$ cat src/rtl/control_acceso_pin.sv
// control_acceso_pin
//   PIN-entry access controller. After an access request it collects
//   N_DIGITOS strobed digits (first digit = MSB digit of the key), compares
//   the full captured key against CLAVE and raises a timed accept or deny
//   pulse. Stalled entries time out as a forced failure. MAX_INTENTOS
//   consecutive failures start a timed lockout with alarm.
//
// Ports
//   CLK                in  clock, rising edge
//   RESET_N            in  asynchronous active-low reset
//   SOLICITUD_ACCESO   in  starts an entry when idle
//   DIGITO_STB         in  one-cycle strobe qualifying DIGITO
//   DIGITO             in  digit value [ANCHO_DIGITO]
//   ACCESO_ACEPTADO    out correct PIN pulse (CICLOS_SALIDA cycles)
//   ACCESO_DENEGADO    out wrong PIN / timeout / lockout
//   BLOQUEADO          out lockout active
//   ALARMA             out lockout alarm
//   INTENTOS_FALLIDOS  out consecutive failures so far
module control_acceso_pin #(
    parameter int unsigned N_DIGITOS      = 4,
    parameter int unsigned ANCHO_DIGITO   = 4,
    parameter logic [N_DIGITOS*ANCHO_DIGITO-1:0] CLAVE = 16'h6969,
    parameter int unsigned MAX_INTENTOS   = 3,
    parameter int unsigned TIMEOUT_CICLOS = 16,
    parameter int unsigned CICLOS_SALIDA  = 2,
    parameter int unsigned CICLOS_BLOQUEO = 32
) (
    input  logic                              CLK,
    input  logic                              RESET_N,
    input  logic                              SOLICITUD_ACCESO,
    input  logic                              DIGITO_STB,
    input  logic [ANCHO_DIGITO-1:0]           DIGITO,
    output logic                              ACCESO_ACEPTADO,
    output logic                              ACCESO_DENEGADO,
    output logic                              BLOQUEADO,
    output logic                              ALARMA,
    output logic [$clog2(MAX_INTENTOS+1)-1:0] INTENTOS_FALLIDOS
);

    localparam int unsigned AK = N_DIGITOS * ANCHO_DIGITO;
    localparam int unsigned IW = (N_DIGITOS > 1) ? $clog2(N_DIGITOS) : 1;
    localparam int unsigned TW = $clog2(TIMEOUT_CICLOS + 1);
    localparam int unsigned SW = $clog2(CICLOS_SALIDA + 1);
    localparam int unsigned BW = $clog2(CICLOS_BLOQUEO + 1);
    localparam int unsigned FW = $clog2(MAX_INTENTOS + 1);

    typedef enum logic [2:0] {
        ESPERA   = 3'd0,
        INGRESO  = 3'd1,
        VERIFICA = 3'd2,
        ACEPTADO = 3'd3,
        DENEGADO = 3'd4,
        BLOQUEO  = 3'd5
    } estado_t;

    estado_t         estado;
    estado_t         estado_sig;
    logic [AK-1:0]   clave_cap;
    logic [IW-1:0]   indice;
    logic [TW-1:0]   cnt_to;
    logic            forzado;
    logic [SW-1:0]   cnt_sal;
    logic [BW-1:0]   cnt_blq;
    logic [FW-1:0]   intentos_inc;

    logic ultimo_digito;
    logic fin_to;
    logic fin_sal;
    logic fin_blq;
    logic coincide;
    logic limite;

    assign ultimo_digito = (indice == IW'(N_DIGITOS - 1));
    assign fin_to        = (cnt_to == TW'(TIMEOUT_CICLOS - 1));
    assign fin_sal       = (cnt_sal == SW'(CICLOS_SALIDA - 1));
    assign fin_blq       = (cnt_blq == BW'(CICLOS_BLOQUEO - 1));
    assign coincide      = (clave_cap == CLAVE);
    assign intentos_inc  = INTENTOS_FALLIDOS + FW'(1);
    assign limite        = (intentos_inc == FW'(MAX_INTENTOS));

    always_comb begin
        estado_sig = estado;
        case (estado)
            ESPERA:   if (SOLICITUD_ACCESO) estado_sig = INGRESO;
            INGRESO: begin
                if (DIGITO_STB) begin
                    if (ultimo_digito) estado_sig = VERIFICA;
                end else if (fin_to) begin
                    estado_sig = VERIFICA;
                end
            end
            VERIFICA: begin
                if (coincide && !forzado) estado_sig = ACEPTADO;
                else if (limite)          estado_sig = BLOQUEO;
                else                      estado_sig = DENEGADO;
            end
            ACEPTADO, DENEGADO: if (fin_sal) estado_sig = ESPERA;
            BLOQUEO:  if (fin_blq) estado_sig = ESPERA;
            default:  estado_sig = ESPERA;
        endcase
    end

    // Outputs are registered from the next state so they change on the same
    // edge as the state register.
    always_ff @(posedge CLK or negedge RESET_N) begin
        if (!RESET_N) begin
            estado            <= ESPERA;
            clave_cap         <= '0;
            indice            <= '0;
            cnt_to            <= '0;
            forzado           <= 1'b0;
            cnt_sal           <= '0;
            cnt_blq           <= '0;
            INTENTOS_FALLIDOS <= '0;
            ACCESO_ACEPTADO   <= 1'b0;
            ACCESO_DENEGADO   <= 1'b0;
            BLOQUEADO         <= 1'b0;
            ALARMA            <= 1'b0;
        end else begin
            estado          <= estado_sig;
            ACCESO_ACEPTADO <= (estado_sig == ACEPTADO);
            ACCESO_DENEGADO <= (estado_sig == DENEGADO) || (estado_sig == BLOQUEO);
            BLOQUEADO       <= (estado_sig == BLOQUEO);
            ALARMA          <= (estado_sig == BLOQUEO);

            case (estado)
                ESPERA: begin
                    if (SOLICITUD_ACCESO) begin
                        indice    <= '0;
                        clave_cap <= '0;
                        cnt_to    <= '0;
                        forzado   <= 1'b0;
                    end
                end
                INGRESO: begin
                    if (DIGITO_STB) begin
                        // Index 0 lands in the most significant digit slot.
                        clave_cap[(N_DIGITOS - 1 - int'(indice)) * ANCHO_DIGITO +: ANCHO_DIGITO] <= DIGITO;
                        if (!ultimo_digito) indice <= indice + IW'(1);
                        cnt_to <= '0;
                    end else if (fin_to) begin
                        forzado <= 1'b1;
                        cnt_to  <= TW'(TIMEOUT_CICLOS);
                    end else begin
                        cnt_to <= cnt_to + TW'(1);
                    end
                end
                VERIFICA: begin
                    cnt_sal <= '0;
                    cnt_blq <= '0;
                    if (coincide && !forzado)
                        INTENTOS_FALLIDOS <= '0;
                    else if (INTENTOS_FALLIDOS != FW'(MAX_INTENTOS))
                        INTENTOS_FALLIDOS <= intentos_inc;
                end
                ACEPTADO, DENEGADO: begin
                    if (!fin_sal) cnt_sal <= cnt_sal + SW'(1);
                end
                BLOQUEO: begin
                    if (fin_blq) INTENTOS_FALLIDOS <= '0;
                    else         cnt_blq <= cnt_blq + BW'(1);
                end
                default: ;
            endcase
        end
    end

endmodule
$ cat config.mk
export PLATFORM = asap7
export DESIGN_NAME = control_acceso_pin
export DESIGN_NICKNAME = d
export VERILOG_FILES = /design/src/rtl/control_acceso_pin.sv
export SDC_FILE = /design/constraint.sdc
export NUM_CORES = 1
export LEC_CHECK = 0
export ABC_CLOCK_PERIOD_IN_PS = 290
export CAP_MARGIN = 0
export CORE_ASPECT_RATIO = 2
export CORE_MARGIN = 1.5
export CORE_UTILIZATION = 55
export CORNER = BC
export CTS_CLUSTER_DIAMETER = 10
export DETAILED_ROUTE_END_ITERATION = 7
export DONT_BUFFER_PORTS = 1
export PLACE_DENSITY_LB_ADDON = 0.08
export SLEW_MARGIN = 20
export SYNTH_ARGS = -nofsm -noshare
export SYNTH_HDL_FRONTEND = slang
export SYNTH_SLANG_ARGS = --single-unit
$ cat constraint.sdc
# times in ps, capacitances in fF
create_clock -name CLK -period 290 [get_ports CLK]
set_input_delay 58 -clock CLK [delete_from_list [all_inputs] [get_ports CLK]]
set_output_delay 58 -clock CLK [all_outputs]
set_load 2 [all_outputs]
==> impl_metrics.py, run 1 <==
metrics = {
    "global_route": {
        "grt_usage_pct": 6.27,
        "grt_pass1_vias": 1872,
        "grt_max_degree": 40,
        "grt-ovfl-total": 0,
        "grt_pass1_wl_um": 893,
    },
    "timing": {
        "hold_viol": 0,
        "worst_pin_slew_ps": 131,
        "fin_worst_skew_ps": 3.31,
        "setup_tns_ps": 0,
        "fin_crit_sh_pct": 75.4,
        "clock.fmax_mhz": 4570,
        "fin_crit_ps": 219,
        "drv_slew": 0,
        "slew_headroom_pct": 59.0,
        "finalSetupViolCount": 0,
        "rsz0062_at_grt": "false",
    },
    "setup_path": {
        "slowest_stage": "DFFASRHQNx1",
        "end_kind": "flip-flop",
        "required_ps": 328,
        "arrival_ps": 257,
        "crit_chain": "INVx2, AND3x1, AO33x2, OR4x1, AO21x2",
        "critPathKind": "flip-flop to flip-flop",
        "start_kind": "flip-flop",
        "critPathMaxFanout": 15,
        "cpPeakStageDelay_ps": 62,
    },
    "power_and_ir_drop": {
        "ir_drop_uv": 8220,
        "p_per_area_mw_per_mm2": 24200,
        "p_leak_nw": 14.8,
    },
    "cts": {
        "path_clk_slew_ps": 23,
        "cts_htree_levels": 2,
        "tritoncts": "done",
        "cts_made_buffers": 5,
        "cts_root_buf": "BUFx2",
        "cts.sink_count": 39,
        "worstSkewPairLatency_ps": 39,
        "post-cts-setup-buffer-count": 0,
        "cts_buffer_depth": 2,
    },
    "synth": {
        "postSynth.asyncResetShare_pct": 100,
        "synthCells": 219,
        "ys_top_cells_by_count": "DFFASRHQNx1 (39), INVx1 (25), OR3x1 (18)",
        "ys_seq_area_share_pct": 47.6,
        "ys_types": 34,
        "synth_seq_cells": 39,
        "netlist.area_leader.share_pct": 47.6,
        "synth_area_leaders": "DFFASRHQNx1 (48%), OR3x1 (5.1%), OAI21x1 (4.9%), AO21x1 (4.8%), NAND2x1 (4.8%)",
        "syn_avg_cell_area_um2": 0.142,
        "synth_most_common_cell": "DFFASRHQNx1",
        "ys_warn_count": 1,
        "syn_area_um2": 31.1,
        "ys.flop_type": "DFFASRHQNx1",
        "synth_top_cell_by_area": "DFFASRHQNx1",
    },
    "floorplan": {
        "die_w_um": 8.31,
        "fp-row-count": 38,
        "coreArea_um2": 54.3,
        "pin_count": 14,
        "die_area_um2": 113,
        "die_y_um": 13.6,
        "initial_core_util_pct": 57.2,
    },
    "routing": {
        "drt_first_pass_iters": 3,
        "antenna_left": 0,
        "route.vias.total": 1989,
        "drc_errors": 0,
        "wire_per_inst_um": 1.64,
        "drt_iter0_drc": 34,
        "vias_per_cell": 6.03,
        "wl_m2_um": 181,
        "dr_wl_m4_um": 34,
        "wl_m3_um": 300,
        "drt-total-wl_um": 540,
    },
    "layout": {
        "fin_area_um2": 34.6,
        "syn_to_final_growth_pct": 11.4,
        "nNetsFinal": 263,
        "diodes": 0,
        "layout.cells.non_filler": 330,
        "final_layout_size_suffix_gt1_share_pct": 15.0,
    },
    "status": {
        "outcome": "finished, final reports clean",
    },
    "placed_design": {
        "dpl.hpwl_um": 413,
        "io_buffers": 0,
        "place_area_um2": 34.1,
        "dp.cells": 323,
        "place_congestion": 0.543,
    },
    "run": {
        "max_cap_viol_count": 0,
    },
    "worst_hold_path": {
        "hold_class": "input pin to flip-flop",
    },
}
worst paths after layout:
path	startpoint	to	slack [ps]	depth (start not counted)
worst min-delay path	DIGITO_STB	estado[1]$_DFF_PN0_	23	1
min in group asynchronous	RESET_N	cnt_to[4]$_DFFE_PN0P_	35	1
worst min register to register	INTENTOS_FALLIDOS[1]$_DFFE_PN0P_	INTENTOS_FALLIDOS[1]$_DFFE_PN0P_	42	1
worst max-delay path	estado[0]$_DFF_PN0_	ALARMA$_DFF_PN0_	71	5
worst max register to register	estado[0]$_DFF_PN0_	ALARMA$_DFF_PN0_	71	5
max in group asynchronous	RESET_N	cnt_sal[0]$_DFFE_PN0P_	222	1
layout make-up:
type	instances	area, um2
clock buffer	6	0.437
fill	313	19.7
inverter	27	1.21
multi-input combinational	141	14.1
sequential	39	14.8
tap	76	2.22
tie	39	1.71
timing repair buffer	2	0.160
stage by stage:
step / worst slack, ps / util, % / hold WS [ps] / power [W]
floorplan: 92.3 / - / 39.5 / 0.000732
finish: 71.3 / 63.7 / 22.6 / 0.000839
global placement: 75.3 / 62.8 / 41.0 / 0.000750
global route: 62.9 / 63.7 / 18.5 / 0.000874
detailed placement: 73.7 / 62.8 / 41.2 / 0.000751
CTS: 71.2 / 63.7 / 20.5 / 0.000842
power breakdown:
group,switching [W],internal (W)
logic,0.000236,0.000170
registers,0.0000787,0.000267
clock network,0.0000599,0.0000278
total,0.000375,0.000465
cells in the final DEF, fill, tap and decap left out, drive strengths merged, types with 2 or more instances in the layout:
cell and n:
OR3 18, AOI21 2, OR2 5, NOR2 15, TIEHI 39, AND5 5
OA211 5, OAI21 13, INV 27, OA21 7, DFFASRHQN 39, AO21 18
NAND2 17, AND4 8, BUF 8, OR4 6, AND3 6, AND2 6
state kept, by name, indices dropped and copies added (netlist names):
signal and flops:
cnt_sal 2, indice 2, cnt_to 5, forzado 1
clave_cap 16, cnt_blq 6, INTENTOS_FALLIDOS 2, estado 3
ALARMA 1, ACCESO_ACEPTADO 1
critical path, delay by kind of cell (launching register included):
kind / cells / cell delay, ps
simple gates: 2 / 73
compound gates: 2 / 63
flops: 1 / 62
buf+inv: 1 / 18
timing repair:
item	4_1_cts	5_1_grt
endpoints found under the hold margin	39	0
hold buffers	1	0
gates resized for setup	0	0
kinds of logic after synthesis:
family / count (synthesis) / synth area share, %
simple gates: 88 / 26.5
flops: 39 / 47.6
compound gates: 53 / 18.9
buf+inv: 38 / 6.90
other cells: 1 / 0.141
metal layers:
metal  track usage (%)  part of all wire [%]  vias to the layer above
M7                   0                     0                        -
M6                   0                     0                        0
M5                2.86                   4.3                        0
M4                1.98                   6.3                       15
M3                13.7                    56                       71
M2                11.9                    34                     1116
M1                   -                     -                      787
(Power assumes the default switching activity.)
==> inputs of run 2 (changes only) <==
Settings changed: ABC_CLOCK_PERIOD_IN_PS 290 to 194.
Clock period 290 ps to 194 ps, I/O delays scaled along.
==> run 2 against run 1 <==
- register-to-register slack lost 65 ps
- routed wire length rose by 5.9%
- setup slack worse by 65 ps
- global-route usage grew 0.60 points
- sequential power increased by 38%
- clock skew grew 1.7 ps
- cell area is 6.7% higher
- largest power group unchanged
==> impl_metrics.py, run 2 (same netlist as run 1, synthesis figures left out) <==
metrics = {
    "status": {
        "outcome": "finished, final reports clean",
    },
    "global_route": {
        "grt-ovfl-total": 0,
        "grt_usage_pct": 6.86,
        "grt_max_degree": 40,
        "grt_pass1_wl_um": 967,
        "grt_pass1_vias": 2087,
    },
    "timing": {
        "drv_slew": 0,
        "setup_tns_ps": 0,
        "worst_pin_slew_ps": 126,
        "fin_crit_sh_pct": 96.7,
        "fin_crit_ps": 188,
        "clock.fmax_mhz": 5330,
        "finalSetupViolCount": 0,
        "fin_worst_skew_ps": 4.99,
        "slew_headroom_pct": 60.7,
        "rsz0062_at_grt": "false",
        "hold_viol": 0,
    },
    "setup_path": {
        "arrival_ps": 216,
        "start_kind": "flip-flop",
        "r2r_slack_ps": 6,
        "required_ps": 223,
        "end_kind": "flip-flop",
        "reg2reg_from": "estado[0]$_DFF_PN0_",
        "r2r-end": "clave_cap[13]$_DFFE_PN0P_",
        "reg2regPathDepth": 4,
        "critPathMaxFanout": 8,
        "critPathKind": "flip-flop to flip-flop",
    },
    "cts": {
        "path_clk_slew_ps": 28,
        "tritoncts": "done",
        "post-cts-setup-buffer-count": 0,
        "cts_root_buf": "BUFx2",
        "cts_htree_levels": 2,
        "worstSkewPairLatency_ps": 41,
        "ctsResizeCount": 0,
        "cts_buffer_depth": 2,
        "cts.sink_count": 39,
        "cts_made_buffers": 5,
    },
    "routing": {
        "dr_wl_m4_um": 36,
        "drt_first_pass_iters": 4,
        "wl_m2_um": 173,
        "drc_errors": 0,
        "routed.top_layer": "M5",
        "antenna_left": 0,
        "route.vias.total": 2082,
        "drt-total-wl_um": 572,
        "vias_per_cell": 5.95,
        "wire_per_inst_um": 1.63,
        "drt_iter0_drc": 34,
        "wl_m3_um": 345,
    },
    "power_and_ir_drop": {
        "ir_drop_uv": 17300,
        "p_per_area_mw_per_mm2": 39500,
        "p_leak_nw": 17.3,
    },
    "layout": {
        "final_layout_size_suffix_gt1_share_pct": 21.2,
        "ff_latch_area_um2": 14.8,
        "nNetsFinal": 281,
        "mostFrequentLayoutCells": "DFFASRHQNx1 (39), TIEHIx1 (39), INVx1 (25), OR3x1 (18)",
        "fin_util_pct": 68.0,
        "syn_to_final_growth_pct": 18.8,
        "largest_register": "clave_cap",
        "diodes": 0,
        "largest_reg_flops": 16,
        "reg_top3": "clave_cap: 16 flops, cnt_blq: 6 flops, cnt_to: 5 flops",
        "nFillCells": 324,
        "multi_input_area_um2": 14.1,
    },
    "floorplan": {
        "die_y_um": 13.6,
        "coreArea_um2": 54.3,
        "die_area_um2": 113,
        "pin_count": 14,
        "die_w_um": 8.31,
        "initial_core_util_pct": 57.2,
        "fp-row-count": 38,
    },
    "worst_hold_path": {
        "hold_class": "input pin to flip-flop",
        "min_to": "clave_cap[2]$_DFFE_PN0P_",
        "hold_path_depth": 2,
        "min_from": "DIGITO[2]",
    },
    "placed_design": {
        "dpl.hpwl_um": 448,
        "place_congestion": 0.566,
        "io_buffers": 0,
    },
    "run": {
        "max_cap_viol_count": 0,
    },
}
[run 2: worst max-delay path, cell delays in order, from the launching register on]
cell and delay [ps]:
DFFASRHQNx1 56, INVx2 19, AO21x1 23, AND5x1 50, OA21x2 25
[run 2: final cells by class]
cell class | count | share of cell area (%)
tie | 39 | 4.62
clock buffer | 8 | 2.88
multi-input combinational | 141 | 38.2
timing repair buffer | 20 | 4.98
tap | 76 | 6.00
sequential | 39 | 40.0
inverter | 27 | 3.28
[run 2: worst max path at each step]
| stage | start | end |
|---|---|---|
| floorplan | estado[0]$_DFF_PN0_ | clave_cap[12]$_DFFE_PN0P_ |
| global placement | estado[0]$_DFF_PN0_ | clave_cap[13]$_DFFE_PN0P_ |
| detailed placement | estado[0]$_DFF_PN0_ | clave_cap[13]$_DFFE_PN0P_ |
| CTS | estado[0]$_DFF_PN0_ | clave_cap[13]$_DFFE_PN0P_ |
| global route | estado[0]$_DFF_PN0_ | clave_cap[13]$_DFFE_PN0P_ |
| finish | estado[0]$_DFF_PN0_ | clave_cap[13]$_DFFE_PN0P_ |
[run 2: power by group]
part / total (W) / internal, W / switching [W]
Clock: 0.000239 / 0.000139 / 0.000100
Sequential: 0.000479 / 0.000399 / 0.0000797
Combinational: 0.000742 / 0.000327 / 0.000414
Total: 0.00146 / 0.000865 / 0.000595
[run 2: stage by stage]
| stage | instance area [um2] | setup WS [ps] | hold slack, ps | total power, W | cells |
|---|---|---|---|---|---|
| after global placement | 35.7 | 12.6 | 22.8 | 0.00122 | 340 |
| after CTS | 36.9 | 7.07 | 4.23 | 0.00146 | 350 |
| after detailed placement | 35.7 | 12.1 | 22.9 | 0.00122 | 340 |
| final | 36.9 | 6.43 | 4.88 | 0.00146 | 350 |
| after global routing | 36.9 | 0.612 | 1.46 | 0.00152 | 350 |
| after floorplan | 32.7 | 1.31 | 21.9 | 0.00109 | 257 |
[run 2: per-layer routing]
| metal | vias up | GRT usage (%) |
|---|---|---|
| M7 | - | 0 |
| M6 | 0 | 0 |
| M5 | 0 | 2.42 |
| M4 | 14 | 1.98 |
| M3 | 94 | 16.5 |
| M2 | 1149 | 11.9 |
| M1 | 825 | - |
[run 2: timing repair]
item | 4_1_cts | 5_1_grt
endpoints found under the hold margin | 40 | 0
hold buffers | 2 | 0
setup endpoints to repair | 0 | 0
